===== config.mk =====
export PLATFORM = ihp-sg13g2
export DESIGN_NAME = lut_cfg_n
export DESIGN_NICKNAME = d
export VERILOG_FILES = /design/src/rtl/lut_cfg_n.sv
export SDC_FILE = /design/constraint.sdc
export NUM_CORES = 1
export LEC_CHECK = 0
export BUFFER_PORTS_ARGS = -buffer_cell sg13g2_buf_4
export CAP_MARGIN = 0
export CORE_AREA = 25 25 187 190
export CTS_BUF_LIST = sg13g2_buf_16
export CTS_CLUSTER_DIAMETER = 40
export DETAILED_ROUTE_END_ITERATION = 12
export DIE_AREA = 0 0 212 215
export GPL_ROUTABILITY_DRIVEN = 1
export PLACE_DENSITY = 0.5
export SLEW_MARGIN = 20
export SYNTH_ARGS = -nofsm -noshare
export SYNTH_HDL_FRONTEND = slang
export SYNTH_SLANG_ARGS = --single-unit

===== constraint.sdc =====
create_clock -name clk -period 3.1 [get_ports clk]
set_input_delay 0.465 -clock clk [delete_from_list [all_inputs] [get_ports clk]]
set_output_delay 0.465 -clock clk [all_outputs]
set_load 0.02 [all_outputs]

===== src/rtl/lut_cfg_n.sv =====
// lut_cfg_n: run-time reconfigurable K-input lookup table with NOUT output
// channels sharing one select bus. The table is shifted in serially into a
// shadow copy and committed atomically, so lookups only ever see a complete
// table. The previous table streams out on cfg_dout during a load.
module lut_cfg_n #(
  parameter int                        K       = 5,
  parameter int                        NOUT    = 1,
  parameter logic [NOUT*(2**K)-1:0]    INIT    = '0,
  parameter int                        REG_OUT = 1
) (
  input  logic            clk,
  input  logic            rst,
  input  logic            cfg_start,
  input  logic            cfg_abort,
  input  logic            cfg_valid,
  input  logic            cfg_din,
  output logic            cfg_dout,
  output logic            cfg_busy,
  output logic            cfg_done,
  input  logic            in_valid,
  input  logic [K-1:0]    in_sel,
  output logic            out_valid,
  output logic [NOUT-1:0] out
);

  localparam int DEPTH = 2**K;
  localparam int W     = NOUT * DEPTH;
  localparam int CNT_W = $clog2(W) + 1;

  typedef enum logic [1:0] {
    IDLE   = 2'd0,
    LOAD   = 2'd1,
    COMMIT = 2'd2
  } state_t;

  state_t             state;
  state_t             state_nxt;
  logic [W-1:0]       active;
  logic [W-1:0]       shadow;
  logic [CNT_W-1:0]   bit_cnt;
  logic               load_en;
  logic               shift_en;
  logic               commit_en;

  // Per-channel table read: channel j owns bits [j*DEPTH +: DEPTH].
  function automatic logic [NOUT-1:0] lookup(input logic [W-1:0] tab,
                                             input logic [K-1:0] sel);
    logic [NOUT-1:0]  res;
    logic [DEPTH-1:0] chan;
    res = '0;
    for (int j = 0; j < NOUT; j++) begin
      chan   = tab[j*DEPTH +: DEPTH];
      res[j] = chan[sel];
    end
    return res;
  endfunction

  // State register.
  always_ff @(posedge clk or posedge rst) begin
    if (rst) begin
      state <= IDLE;
    end else begin
      state <= state_nxt;
    end
  end

  // Next-state and control decode; abort wins over a shift in the same cycle.
  always_comb begin
    state_nxt = state;
    cfg_busy  = 1'b0;
    cfg_done  = 1'b0;
    load_en   = 1'b0;
    shift_en  = 1'b0;
    commit_en = 1'b0;
    case (state)
      IDLE: begin
        if (cfg_start) begin
          load_en   = 1'b1;
          state_nxt = LOAD;
        end
      end
      LOAD: begin
        cfg_busy = 1'b1;
        if (cfg_abort) begin
          state_nxt = IDLE;
        end else if (cfg_valid) begin
          shift_en = 1'b1;
          if (bit_cnt == CNT_W'(W - 1)) begin
            state_nxt = COMMIT;
          end
        end
      end
      COMMIT: begin
        cfg_done  = 1'b1;
        commit_en = 1'b1;
        state_nxt = IDLE;
      end
      default: begin
        state_nxt = IDLE;
      end
    endcase
  end

  // Shadow shift register and bit counter; a new load starts from a copy of
  // the active table so the old contents stream out MSB first.
  always_ff @(posedge clk or posedge rst) begin
    if (rst) begin
      shadow  <= INIT;
      bit_cnt <= '0;
    end else if (load_en) begin
      shadow  <= active;
      bit_cnt <= '0;
    end else if (shift_en) begin
      shadow  <= {shadow[W-2:0], cfg_din};
      bit_cnt <= bit_cnt + 1'b1;
    end
  end

  // Active table: replaced as a whole on commit only.
  always_ff @(posedge clk or posedge rst) begin
    if (rst) begin
      active <= INIT;
    end else if (commit_en) begin
      active <= shadow;
    end
  end

  assign cfg_dout = shadow[W-1];

  generate
    if (REG_OUT != 0) begin : g_reg_out
      logic [NOUT-1:0] out_p1;
      logic            vld_p1;

      // ---- stage p0 -> p1: registered lookup; result holds when idle ----
      always_ff @(posedge clk or posedge rst) begin
        if (rst) begin
          out_p1 <= '0;
          vld_p1 <= 1'b0;
        end else begin
          vld_p1 <= in_valid;
          if (in_valid) begin
            out_p1 <= lookup(active, in_sel);
          end
        end
      end

      assign out       = out_p1;
      assign out_valid = vld_p1;
    end else begin : g_comb_out
      assign out       = lookup(active, in_sel);
      assign out_valid = in_valid;
    end
  endgenerate

endmodule


===== ihp-sg13g2_excerpts/config.mk =====
# From ihp-sg13g2/config.mk (excerpt)
# The design's config.mk overrides what is set with ?=.
export DONT_USE_CELLS += \
sg13g2_lgcp_1 \
sg13g2_sighold \
sg13g2_slgcp_1 \
sg13g2_dfrbp_2
export MIN_ROUTING_LAYER    ?= Metal2
export MAX_ROUTING_LAYER    ?= Metal5

===== ihp-sg13g2_excerpts/tech.lef =====
# From ihp-sg13g2/lef/sg13g2_tech.lef (excerpt)
LAYER Metal1
  TYPE ROUTING ;
  DIRECTION HORIZONTAL ;
  PITCH 0.42 ;
  WIDTH 0.16 ;
END Metal1
LAYER Metal2
  TYPE ROUTING ;
  DIRECTION VERTICAL ;
  PITCH 0.48 ;
  WIDTH 0.20 ;
END Metal2
LAYER Metal3
  TYPE ROUTING ;
  DIRECTION HORIZONTAL ;
  PITCH 0.42 ;
  WIDTH 0.20 ;
END Metal3
LAYER Metal4
  TYPE ROUTING ;
  DIRECTION VERTICAL ;
  PITCH 0.48 ;
  WIDTH 0.20 ;
END Metal4
LAYER Metal5
  TYPE ROUTING ;
  DIRECTION HORIZONTAL ;
  PITCH 0.42 ;
  WIDTH 0.20 ;
END Metal5
# From ihp-sg13g2/lef/sg13g2_stdcell.lef (excerpt)
SITE CoreSite
  CLASS CORE ;
  SIZE 0.48 BY 3.78 ;
END CoreSite

===== ihp-sg13g2_excerpts/setRC.tcl =====
# From ihp-sg13g2/setRC.tcl (excerpt)
# Resistance in kohm and capacitance in pF, per um of wire. Final timing uses extracted values instead.
set_layer_rc -layer Metal2 -resistance 2.53519E-03 -capacitance 1.69121E-04
set_layer_rc -layer Metal3 -resistance 1.54329E-03 -capacitance 1.82832E-04
set_layer_rc -layer Metal4 -resistance 6.31424E-04 -capacitance 1.66454E-04
set_layer_rc -layer Metal5 -resistance 6.84051E-04 -capacitance 8.57431E-05
set_wire_rc -signal -resistance 2.07259E-03 -capacitance 1.73072E-04
set_wire_rc -clock -resistance 2.48603E-03 -capacitance 1.44812E-04

===== ihp-sg13g2_excerpts/cells.lib =====
/* Excerpt of the cell library that the flow read, with its values unchanged. Cells: for some kinds
   of gate, the type with the most total area after synthesis of run 1. Some cells of the worst
   setup path after layout of run 1 are included. Delay tables are given for some arcs of that path.
   Everything else is left out. */
/* ihp-sg13g2/lib/sg13g2_stdcell_typ_1p20V_25C.lib */
library (sg13g2_stdcell_typ_1p20V_25C) {
  delay_model : table_lookup;
  capacitive_load_unit (1,pf);
  leakage_power_unit : "1pW";
  time_unit : "1ns";
  voltage_unit : "1V";
  nom_temperature : 25;
  nom_voltage : 1.2;
  operating_conditions (sg13g2_stdcell_typ_1p20V_25C) {
    process : 1;
    temperature : 25;
    voltage : 1.2;
  }
  lu_table_template (TIMING_DELAY_7x7ds1) {
    variable_1 : input_net_transition;
    variable_2 : total_output_net_capacitance;
  }
  cell (sg13g2_buf_4) {
    area : 14.5152;
    pin (X) {
      direction : "output";
      function : "A";
      max_capacitance : 1.2;
      timing () {
        related_pin : "A";
        timing_sense : positive_unate;
        timing_type : combinational;
        cell_rise (TIMING_DELAY_7x7ds1) {
          index_1 ("0.0186, 0.0966, 0.174, 0.3294, 0.6408, 1.263, 2.5074");
          index_2 ("0.001, 0.0936, 0.156, 0.2592, 0.432, 0.72, 1.2");
          values ( \
            "0.0708627, 0.146472, 0.190494, 0.262318, 0.382614, 0.582578, 0.915767", \
            "0.112562, 0.189354, 0.233147, 0.305124, 0.425221, 0.625319, 0.958699", \
            "0.142069, 0.221334, 0.264958, 0.336668, 0.456993, 0.657009, 0.989728", \
            "0.186016, 0.270647, 0.313167, 0.384914, 0.504516, 0.704125, 1.03711", \
            "0.250398, 0.343617, 0.387176, 0.458528, 0.576566, 0.774763, 1.10751", \
            "0.343592, 0.452729, 0.497676, 0.567669, 0.685707, 0.882699, 1.21466", \
            "0.476174, 0.609273, 0.659483, 0.731131, 0.84833, 1.04444, 1.3752" \
          );
        }
      }
    }
    pin (A) {
      direction : "input";
      capacitance : 0.00370215;
    }
  }
  cell (sg13g2_dfrbpq_1) {
    area : 48.9888;
    cell_leakage_power : 510.516;
    pin (Q) {
      direction : "output";
      function : "IQ";
      max_capacitance : 0.3;
      timing () {
        related_pin : "CLK";
        timing_sense : non_unate;
        timing_type : rising_edge;
        cell_rise (TIMING_DELAY_7x7ds1) {
          index_1 ("0.0186, 0.0966, 0.174, 0.3294, 0.6408, 1.263, 2.5074");
          index_2 ("0.001, 0.0234, 0.039, 0.0648, 0.108, 0.18, 0.3");
          values ( \
            "0.156312, 0.221556, 0.264872, 0.336742, 0.456284, 0.655461, 0.98727", \
            "0.193883, 0.259702, 0.303134, 0.374646, 0.494267, 0.693571, 1.02603", \
            "0.219552, 0.28525, 0.328671, 0.400172, 0.519756, 0.718981, 1.05283", \
            "0.258003, 0.323679, 0.367198, 0.438686, 0.558207, 0.75734, 1.0894", \
            "0.313349, 0.378983, 0.422406, 0.494019, 0.613563, 0.812697, 1.14462", \
            "0.389671, 0.455303, 0.498808, 0.570266, 0.689911, 0.889149, 1.22102", \
            "0.492522, 0.55849, 0.601935, 0.673454, 0.793027, 0.992345, 1.32417" \
          );
        }
      }
    }
    pin (CLK) {
      direction : "input";
      capacitance : 0.00276968;
    }
    pin (D) {
      direction : "input";
      capacitance : 0.00141962;
    }
    pin (RESET_B) {
      direction : "input";
      capacitance : 0.00508666;
    }
    ff (IQ,IQN) {
      clear : "RESET_B'";
      clocked_on : "CLK";
      next_state : "D";
    }
  }
  cell (sg13g2_mux2_1) {
    area : 18.144;
    cell_leakage_power : 246.339;
    pin (X) {
      direction : "output";
      function : "(!S*A0)+(S*A1)";
      max_capacitance : 0.3;
    }
    pin (A0) {
      direction : "input";
      capacitance : 0.00278055;
    }
    pin (A1) {
      direction : "input";
      capacitance : 0.00288461;
    }
    pin (S) {
      direction : "input";
      capacitance : 0.00505031;
    }
  }
  cell (sg13g2_nor2_1) {
    area : 7.2576;
    cell_leakage_power : 82.9235;
    pin (Y) {
      direction : "output";
      function : "!(A+B)";
      max_capacitance : 0.3;
    }
    pin (A) {
      direction : "input";
      capacitance : 0.00304068;
    }
    pin (B) {
      direction : "input";
      capacitance : 0.00291906;
    }
  }
}

* The excerpt's cells in the synthesized netlist of run 1
** Cells by type
- dfrbpq_1 :: number 74, area 3625.2 um2
- mux2_1 :: number 112, area 2032.1 um2
- nor2_1 :: number 16, area 116.1 um2
- buf_4 :: number 2, area 29.0 um2
- types not in the excerpt (21) :: number 60, area 635.0 um2
- all cells :: number 264, area 6437.5 um2

* Worst setup path after layout of run 1, arc by arc
With extracted wires. A load is pins plus wire; the timer also models wire resistance, so a delay can differ from the table's value at that load.
** Start of the path
- Path type :: register -> output
- Launch clock arrival :: 0.2094 ns
** Arcs
- dfrbpq_1 :: pins CLK->Q, transitions rise->rise, input wire delay 0.0000 ns, input transition 0.0233 ns, fanout 3, output load 0.0096 pF, cell delay 0.1835 ns, arrival at the output 0.3928 ns
- nor2b_1 :: pins B_N->Y, transitions rise->rise, input wire delay 0.0001 ns, input transition 0.0484 ns, fanout 8, output load 0.0620 pF, cell delay 0.4371 ns, arrival at the output 0.8300 ns
- buf_2 :: pins A->X, transitions rise->rise, input wire delay 0.0012 ns, input transition 0.5153 ns, fanout 8, output load 0.0543 pF, cell delay 0.2738 ns, arrival at the output 1.1050 ns
- buf_4 :: pins A->X, transitions rise->rise, input wire delay 0.0021 ns, input transition 0.1222 ns, fanout 1, output load 0.0259 pF, cell delay 0.1429 ns, arrival at the output 1.2500 ns
** At the end point
- Data arrival time :: 1.2508 ns
- Data required time :: 2.6350 ns
- Slack :: 1.3842 ns

==> results of run 1 <==
-- report_power, final --
group	switching (W)	internal, W
clock network	0.000326	0.000796
registers	0.00000576	0.00131
logic	0.0000534	0.0000563
-- flip-flops by register name (all words and copies together) (netlist names) --
| signal | count |
|---|---|
| active | 32 |
| bit_cnt | 6 |
| out | 1 |
| out_valid | 1 |
| shadow | 32 |
| state | 2 |
-- cells by family (layout without fill, tap and decap cells) --
family	after synthesis	after routing	synth area share [%]
mux	112	112	31.6
flops	74	74	56.3
simple gates	47	47	6.60
buf+inv	19	71	3.41
compound gates	7	7	0.986
xor+xnor	5	5	1.13
-- stage by stage --
step                      util (%)  cells  instance area [um2]  setup slack, ps  power, W
after detailed placement      25.5    293                 6680             1250   0.00144
after global placement        25.5    293                 6680             1230   0.00144
after floorplan                  -    264                 6440             1140   0.00141
final                         28.5    316                 7480             1380   0.00255
after global routing          28.5    316                 7480             1250   0.00261
after CTS                     28.5    316                 7480             1320   0.00256
-- cell usage in the layout, fill, tap and decap left out --
cell type and instances:
o21ai_1 5, buf_2 1, xor2_1 3, xnor2_1 2, inv_1 10, nand3b_1 1, buf_16 17, or2_1 1
nor2b_1 3, nor4_1 6, and2_1 1, nor3_2 2, nand4_1 1, buf_1 26, mux2_1 112, a21oi_1 2
nand2b_2 1, dfrbpq_1 74, nor2_1 16, nand3_1 1, nand2b_1 4, nor3_1 5, inv_2 1, buf_4 16
nand2_1 5
-- cell type report --
type	instances	area share, %
multi-input cells	171	34.7
clock inverters	6	0.437
flip-flops and latches	74	48.5
inverters	5	0.388
repair buffers	43	5.75
clock buffers	17	10.3
-- metal layers --
layer / up-vias / track usage (%) / part of all wire [%]
Metal5: - / 0 / 0
Metal4: 0 / 0 / 0.17
Metal3: 4 / 5.61 / 49
Metal2: 945 / 7.38 / 51
Metal1: 1096 / - / -
-- cell usage after synthesis, drive strengths merged --
master  number
mux2       112
dfrbpq      74
nor2        16
buf         14
nor3         7
nor4         6
inv          5
nand2        5
nand2b       5
o21ai        5
nor2b        3
xor2         3
a21oi        2
xnor2        2
and2         1
nand3        1
nand3b       1
nand4        1
or2          1
-- critical path: stages, from the launching register on --
cell and delay, ps:
dfrbpq_1 180, nor2b_1 440, buf_2 270, buf_4 140
-- how the worst max path moves through the flow --
stage	to	slack [ps]	cells after the start
floorplan	active[0]	1140	1
detailed placement	shadow[20]	1250	6
CTS	cfg_done	1320	3
finish	cfg_done	1380	3
global placement	shadow[19]	1230	6
global route	cfg_done	1250	3
==> impl_results.md, run 1 <==
* Die height at roughly 220 um
* All-Layer GR Usage at 3.20%
* Congestion Overflow GR at 0
* Slew headroom at 79.4%
* Max-fanout violation count at 1
* Cts hold-fix bufs at 0
* Crit path capture type: output pin
* Pins over their slew limit at 0
* Clock Latency Late Sink at approximately 210 ps
* Hold Crit Class: flop to flop
* Reg2Reg Setup Slack at 1500 ps
* Post-CTS Setup Inserts at 0
* Post-route ant nets at 0
* Ranking of synthesized cells by area: dfrbpq_1 (56%), mux2_1 (32%), nor2_1 (1.8%), buf_8 (1.5%), nor4_1 (1.0%)
* I/O pin total at 17
* Post-synth cell types at 25
* Fill count at roughly 1700
* Hold path endpoint: bit_cnt[5]
* Max-capacitance violation count at 0
* Seq/Total Area, Yosys at 56.3%
* Synthesized area per cell at about 24 um2
* WL per Instance at ~32 um
* First drt pass iteration count at 4
* Metal2 WL at 5.15 mm
* RSZ-0062 raised after global routing: false
* Area of the multi-input gates at around 0.0026 mm2
* Initial antenna violation count at 0
* Inserted Diodes at 0
* Hold_ws at between 300 and 400 ps
* Clock Skews at 3.66 ps
* Yosys top cell by area: dfrbpq_1
* Failing checks: fanout limit
* # Taps at 0
* DRC at 0
* Total CTS buffers at 17
* First-pass GRT wire length at 16.2 mm
* Crit path kind: flop to output pin
* Syn_nets at between 200 and 300
* Fraction of layout cells with a size suffix above 1 at 12.0%
* CTS tree: done
* Tcrit/Tclk final at between 50 and 60%
* Worst Min Path Start: bit_cnt[5]
* CP startpoint: state[1]
* Crit path launch type: flop
* Syn. warnings at 1
* Worst R2R End: shadow[18]
* Worst IR Drop VDD at 2680 uV
* Syn Std Cell Area at 0.00644 mm2
* Cells after synthesis at about 260
* Fmax at between 500 and 600 MHz
* Post-CTS Resized at 0
* Final setup vio count at 0
* DIE WIDTH at between 200 and 250 um
* Status: finished, violations left
* Starting Density at 24.6%
* Largest net degree at the start of global routing at 17
* Vias per Instance at about 6.5
* Vias in the first global route at 2371
* Layout area overhead at 16.2%
* Core Box Area at 0.0262 mm2
* Initial DRC count at between 70 and 80
* Layout net count at between 300 and 400
* Clk buf depth at 2
* Row count at 43
* Tmin final at between 1500 and 2000 ps
* Hold Vio Cnt, Final at 0
* H-tree levels at 4
* Die area at ~0.046 mm2
* Metal4 WL at around 17 um
* Reg2Reg Depth at 7
* CP Max Fanout at 8
* Leakage Power at between 1000 and 1500 nW
* Synth top area share at a little under three fifths
* Storage cell area at about 0.0036 mm2
* PwrDens at 340 mW/mm2
* Vias at between 2000 and 2500
* Critical Path RT at roughly 2600 ps
* Metal3 WL at between 4 and 5 mm
* Clock Sinks at 74
* IO buf count at 16
* Clock-pin slew on the worst setup and hold paths at approximately 20 ps
* Hold Path Stages at 2
* Least-Margin Pin Slew at 515 ps
* Worst EP arrival at approximately 1300 ps
* Root Buffer: buf_16
* Seq cells post-synth at between 70 and 80
* Final WL at approximately 10 mm
* GPL Wtd Cong at approximately 0.48
* DPL Wire Length at ~7.5 mm
* Final setup TNS at 0 ps
* Worst reg2reg startpoint: state[1]
No activity file was read; power rests on OpenSTA's default activity.
==> inputs of run 2 (changes only) <==
--- a/config.mk
+++ b/config.mk
@@ -5,13 +5,14 @@
 export SDC_FILE = /design/constraint.sdc
 export NUM_CORES = 1
 export LEC_CHECK = 0
+export ABC_AREA = 1
 export BUFFER_PORTS_ARGS = -buffer_cell sg13g2_buf_4
 export CAP_MARGIN = 0
-export CORE_AREA = 25 25 187 190
+export CORE_AREA = 25 25 188 191
 export CTS_BUF_LIST = sg13g2_buf_16
 export CTS_CLUSTER_DIAMETER = 40
 export DETAILED_ROUTE_END_ITERATION = 12
-export DIE_AREA = 0 0 212 215
+export DIE_AREA = 0 0 213 216
 export GPL_ROUTABILITY_DRIVEN = 1
 export PLACE_DENSITY = 0.5
 export SLEW_MARGIN = 20
==> constraint.sdc (replaced) <==
create_clock -name clk -period 1.75 [get_ports clk]
set_input_delay 0.2625 -clock clk [delete_from_list [all_inputs] [get_ports clk]]
set_output_delay 0.2625 -clock clk [all_outputs]
set_load 0.02 [all_outputs]
==> run 2 against run 1 <==
Net effect: the run still ends with fanout limit unresolved; sequential power grew 89%; via count grew 40%; sequential cell count is the same; wire length grew 6.7%; sequential share of layout area shrank 1.4 points; global-route usage grew 0.15 points; critical path type is now flop to flop; critical endpoint is now shadow[20]; largest cell class unchanged.
==> impl_results.md, run 2 <==
* Cts hold-fix bufs at 0
* Failing checks: fanout limit
* Inserted Diodes at 0
* Worst EP arrival at ~1400 ps
* Crit path capture type: flop
* Tcrit/Tclk final at about 77%
* Sequential power share at 52.4%
* Storage cell area at between 0.003 and 0.004 mm2
* Syn Std Cell Area at approximately 0.0065 mm2
* Combinational share of power at 6.1%
* Reg2Reg Depth at 8
* Leakage Power at around 1200 nW
* RSZ-0062 raised after global routing: false
* Layout area overhead at 18.0%
* P_sw at 0.000769 W
* Clk buf depth at 2
* Hold Path Stages at 1
* CP max stage cell: nand3_1
* WL per Instance at 21.8 um
* DRC at 0
* Syn. warnings at 1
* Most common cell after layout, fill and taps aside: nand2_1
* Post-route ant nets at 0
* Least-Margin Pin Slew at about 340 ps
* Die area at approximately 0.046 mm2
* Area of the multi-input gates at roughly 0.0024 mm2
* First-pass GRT wire length at 17.7 mm
* Commonest non-fill, non-tap cells in the layout: nand2_1 (97), dfrbpq_1 (74), o21ai_1 (67)
* CTS tree: done
* Hold path endpoint: out_valid
* Initial antenna violation count at 0
* Tmin final at 1350 ps
* Layout net count at 502
* Vias in the first global route at approximately 3000
* Total CTS buffers at 17
* Critical Path RT at between 1500 and 2000 ps
* Clock Skews at 12.1 ps
* Root Buffer: buf_16
* Initial DRC count at ~110
* Synthesized area per cell at ~15 um2
* DPL Wire Length at around 8.4 mm
* All-Layer GR Usage at 3.35%
* Cells along the critical path: inv_1 -> nand3_1 -> buf_1 -> buf_1 -> buf_1 -> nor2_1 -> a21oi_1 -> o21ai_1
* Worst reg2reg startpoint: state[1]
* Fraction of layout cells with a size suffix above 1 at 9.31%
* Cell with the most instances after synthesis: nand2_1
* Post-CTS Setup Inserts at 0
* I/O pin total at 17
* Core Box Area at approximately 0.026 mm2
* GPL Wtd Cong at roughly 0.46
* Cells after synthesis at about 430
* Main synth FF type: dfrbpq_1
* Slowest cell delay on critical path at approximately 220 ps
* Row count at 43
* Vias at 2856
* Clock-pin slew on the worst setup and hold paths at roughly 20 ps
* PwrDens at 613 mW/mm2
* Worst Min Path Start: in_valid
* CP Max Fanout at 8
* Clock Sinks at 74
* Reg2Reg Setup Slack at around 400 ps
* Pins over their slew limit at 0
* Syn_nets at between 400 and 500
* Synth cell count leaders: nand2_1 (97), dfrbpq_1 (74), o21ai_1 (67), inv_1 (42), nor2_1 (36)
* Seq/Total Area, Yosys at 55.5%
* Clock Latency Late Sink at 220 ps
* Seq cells post-synth at 74
* Overall power at about 0.0047 W
* Synth top area share at between 50% and 60%
* Clock power share at roughly two fifths
* Sw Share at approximately 16%
* Status: finished, violations left
* Final setup vio count at 0
* Starting Density at about 25%
* Slew headroom at between 80 and 90%
* Fmax at approximately 740 MHz
* Crit path launch type: flop
* Final WL at roughly 11 mm
* Worst IR Drop VDD at 6710 uV
* DIE WIDTH at about 210 um
* Max-fanout violation count at 1
* # Taps at 0
* Final setup TNS at 0 ps
* Worst R2R End: shadow[20]
* Int Pwr at roughly 0.0040 W
* Crit path kind: flop to flop
* Post-CTS Resized at 0
* Largest net degree at the start of global routing at 17
* Hold Vio Cnt, Final at 0
* Congestion Overflow GR at 0
* H-tree levels at 4
* Vias per Instance at a little under 6
* Yosys top cell by area: dfrbpq_1
* First drt pass iteration count at 4
* Ranking of synthesized cells by area: dfrbpq_1 (55%), nand2_1 (11%), o21ai_1 (9.3%), a21oi_1 (4.6%), nor2_1 (4.0%)
* Post-synth cell types at 23
* Max-capacitance violation count at 0
* Regs by FF count: active (32), shadow (32), bit_cnt (6)
* IO buf count at 16
* Die height at around 220 um
* Hold Crit Class: input pin to flop
* Fill count at approximately 1800
* Most Frequent Cell on Critical Path: buf_1
run 2: cell count changes after synthesis, moves of 20 or more:
cell     delta
inv_1      +38
a21oi_1    +31
o21ai_1    +62
nand3_1    +27
nor2_1     +20
mux2_1    -111
nand2_1    +92
run 2: per-stage QoR:
step / setup WS [ps] / util (%) / instances / hold slack [ps] / instance area, um2
3_3_place_gp: 361 / 26.2 / 471 / 282 / 6900
2_1_floorplan: 637 / - / 429 / 267 / 6530
4_1_cts: 404 / 29.2 / 494 / 108 / 7710
5_1_grt: 240 / 29.2 / 494 / 77.7 / 7710
3_5_place_dp: 319 / 26.2 / 471 / 285 / 6900
6_report: 398 / 29.2 / 494 / 139 / 7710
run 2: routing by layer:
layer	global-route usage [%]	vias up	routed length [um]
Metal1	-	1578	-
Metal2	8.56	1252	6070
Metal3	5.16	26	4570
Metal4	0	0	112
Metal5	0	-	0
run 2: final cells by class:
class / count / area share, %
Inverter: 46 / 3.46
Timing Repair Buffer: 67 / 8.36
Clock buffer: 17 / 10.0
Sequential cell: 74 / 47.0
Multi-Input combinational cell: 284 / 30.7
Clock inverter: 6 / 0.424
run 2: how the worst max path moves through the flow:
stage / startpoint / to / cells after the start
2_1_floorplan: rst / active[0] / 1
3_3_place_gp: cfg_start / shadow[15] / 8
3_5_place_dp: cfg_start / shadow[22] / 8
4_1_cts: state[1] / shadow[28] / 8
5_1_grt: state[1] / shadow[28] / 8
6_report: state[1] / shadow[20] / 8
run 2: worst max-delay path, delay by kind of cell (launching register included):
kind	cells	cell delay (ps)
DFF	1	190
and+or+nand+nor	2	290
AOI/OAI and AO/OA	2	160
buffers and inverters	4	590
run 2: cell families after synthesis:
group	after synthesis	synth area share, %
simple gates	181	21.7
compound gates	102	14.3
flops	74	55.5
buf+inv	71	8.25
mux	1	0.278
run 2: power by group through the flow:
stage	Sequential, W	Clock [W]	Combinational (W)
floorplan	0.00248	0	0.000209
global placement	0.00249	0	0.000289
detailed placement	0.00249	0	0.000291
CTS	0.00247	0.00200	0.000293
global route	0.00248	0.00206	0.000328
finish	0.00247	0.00196	0.000289
==> inputs of run 3 (changes only) <==
--- a/config.mk
+++ b/config.mk
@@ -14,7 +14,7 @@
 export DETAILED_ROUTE_END_ITERATION = 12
 export DIE_AREA = 0 0 213 216
 export GPL_ROUTABILITY_DRIVEN = 1
-export PLACE_DENSITY = 0.5
+export PLACE_DENSITY = 0.52
 export SLEW_MARGIN = 20
 export SYNTH_ARGS = -nofsm -noshare
 export SYNTH_HDL_FRONTEND = slang
==> constraint.sdc (replaced) <==
create_clock -name clk -period 1.2 [get_ports clk]
set_input_delay 0.18 -clock clk [delete_from_list [all_inputs] [get_ports clk]]
set_output_delay 0.18 -clock clk [all_outputs]
set_load 0.02 [all_outputs]
==> run 3 against run 2 <==
Net effect: the run still ends with fanout limit unresolved; sequential share of layout area fell by 0.97 points; first-iteration DRC count is 3.7% higher; cell count is 1.8% higher; worst hold slack got worse by 80 ps; critical path type is now flop to output pin; setup slack lost 260 ps.
==> impl_results.md, run 3 (synthesized netlist as in run 2, its figures left out) <==
* Status: finished, violations left
* Failing checks: fanout limit
* Final WS setup at 136 ps
* Storage cell area at between 0.003 and 0.004 mm2
* First-pass GRT wire length at between 15 and 20 mm
* Inserted Diodes at 0
* DRC at 0
* Final WL at ~11 mm
* Die height at around 220 um
* Regs by FF count: active (32), shadow (32), bit_cnt (6)
* Vias in the first global route at 3037
* Die area at between 0.04 and 0.05 mm2
* Root Buffer: buf_16
* CP max stage cell: dfrbpq_1
* Hold Vio Cnt, Final at 0
* Leakage Power at roughly 1200 nW
* H-tree levels at 4
* Crit path kind: flop to output pin
* RSZ-0062 raised after global routing: false
* Number of placed cells counting well taps at 479
* Initial antenna violation count at 0
* I/O pin total at 17
* Worst IR Drop VDD at around 30000 uV
* CP delay by family, top: buffers and inverters
* Hold_ws at 59.3 ps
* IO buf count at 16
* Non-filler cells, final at ~500
* Most common cell after layout, fill and taps aside: nand2_1
* First drt pass iteration count at 4
* Clock Latency Late Sink at 210 ps
* Layout net count at slightly above 500
* Core Box Area at 0.0264 mm2
* GR Layer Usage Metal3 at under 10%
* Clock Sinks at 74
* Tcrit/Tclk final at around nine tenths
* DPL Wire Length at ~8.5 mm
* Most Frequent Cell on Critical Path: buf_8
* All-Layer GR Usage at 3.44%
* Clock Skews at 7.06 ps
* Clk buf depth at 2
* Row count at 43
* Initial DRC count at between 100 and 150
* Starting Density at ~25%
* Hold Crit Class: input pin to flop
* Most Crowded Layer GR: Metal2
* Fraction of layout cells with a size suffix above 1 at a little over an eighth
* Critical Path RT at between 1000 and 1500 ps
* Final setup vio count at 0
* Congestion Overflow GR at 0
* Max-capacitance violation count at 0
* Post-route ant nets at 0
* Slowest cell delay on critical path at approximately 200 ps
* Max-fanout violation count at 1
* Crit path launch type: flop
* WL per Instance at around 22 um
* Least-Margin Pin Slew at approximately 230 ps
* Fmax at ~940 MHz
* Clock-pin slew on the worst setup and hold paths at 20 ps
* Commonest non-fill, non-tap cells in the layout: nand2_1 (97), dfrbpq_1 (74), o21ai_1 (67)
* Vias at just under 3000
* Pre-CTS setup slack at 70.0 ps
* Worst EP arrival at 880 ps
* DIE WIDTH at 213 um
* Vias per Instance at 5.77
* Fill count at ~1800
* Largest net degree at the start of global routing at 17
* Final setup TNS at 0 ps
* CTS tree: done
* PwrDens at between 800 and 900 mW/mm2
* CP Max Fanout at 8
* GR Util Metal4 at 0%
* Total CTS buffers at 17
* Crit path capture type: output pin
* Cells along the critical path: inv_1 -> nor2_2 -> buf_8 -> buf_8 -> buf_1 -> buf_4
* Slew headroom at 90.9%
* Tmin final at about 1100 ps
* GPL Wtd Cong at about 0.46
* # Taps at 0
* Layout area overhead at 20.5%
* Pins over their slew limit at 0
* Area of the multi-input gates at 0.00238 mm2
* Crit path buf inv count at 5
* Metal2 Use GR at slightly below 9%
run 3: changes by cell type in the layout (fill, tap and decap cells not counted), sizes merged:
| cell | before | now |
|---|---|---|
| buf | 84 | 93 |
run 3: path summary, 6_finish.rpt:
kind | from | end | slack (ps) | cells past startpoint
min in group asynchronous | rst | shadow[12] | 240 | 2
worst min register to register | shadow[5] | shadow[5] | 290 | 2
max in group asynchronous | rst | shadow[6] | 650 | 3
worst max-delay path | state[1] | cfg_done | 140 | 6
worst max register to register | state[0] | shadow[18] | 150 | 8
worst min-delay path | in_valid | out_valid | 60 | 1
run 3: where the power goes:
group | internal [W] | switching (W) | total (W)
sequential | 0.00355 | 0.0000633 | 0.00361
combinational | 0.000179 | 0.000263 | 0.000442
clock | 0.00205 | 0.000835 | 0.00289
run 3: cell type report:
cell class	instances	area share, %
Clock buffer	17	9.80
Sequential cell	74	46.1
Inverter	46	3.39
Clock inverter	6	0.415
Multi-Input combinational cell	284	30.2
Timing Repair Buffer	76	10.1
run 3: per-layer routing:
layer | vias up | part of all wire (%) | wire length [um]
Metal3 | 18 | 42 | 4650
Metal2 | 1295 | 57 | 6320
Metal4 | 0 | 1.1 | 118
Metal1 | 1587 | - | -
Metal5 | - | 0 | 0
run 3: through the flow:
stage / power, W / utilization, % / instance area, um2
after floorplan: 0.00392 / - / 6530
after detailed placement: 0.00407 / 26.7 / 7040
final: 0.00694 / 29.8 / 7870
after CTS: 0.00700 / 29.8 / 7850
after global placement: 0.00407 / 26.7 / 7040
after global routing: 0.00715 / 29.8 / 7870
run 3: what timing repair did:
item,4_1_cts,5_1_grt
setup endpoints to repair,0,12
setup buffers,0,1
hold buffers,0,0
gates resized for setup,0,2
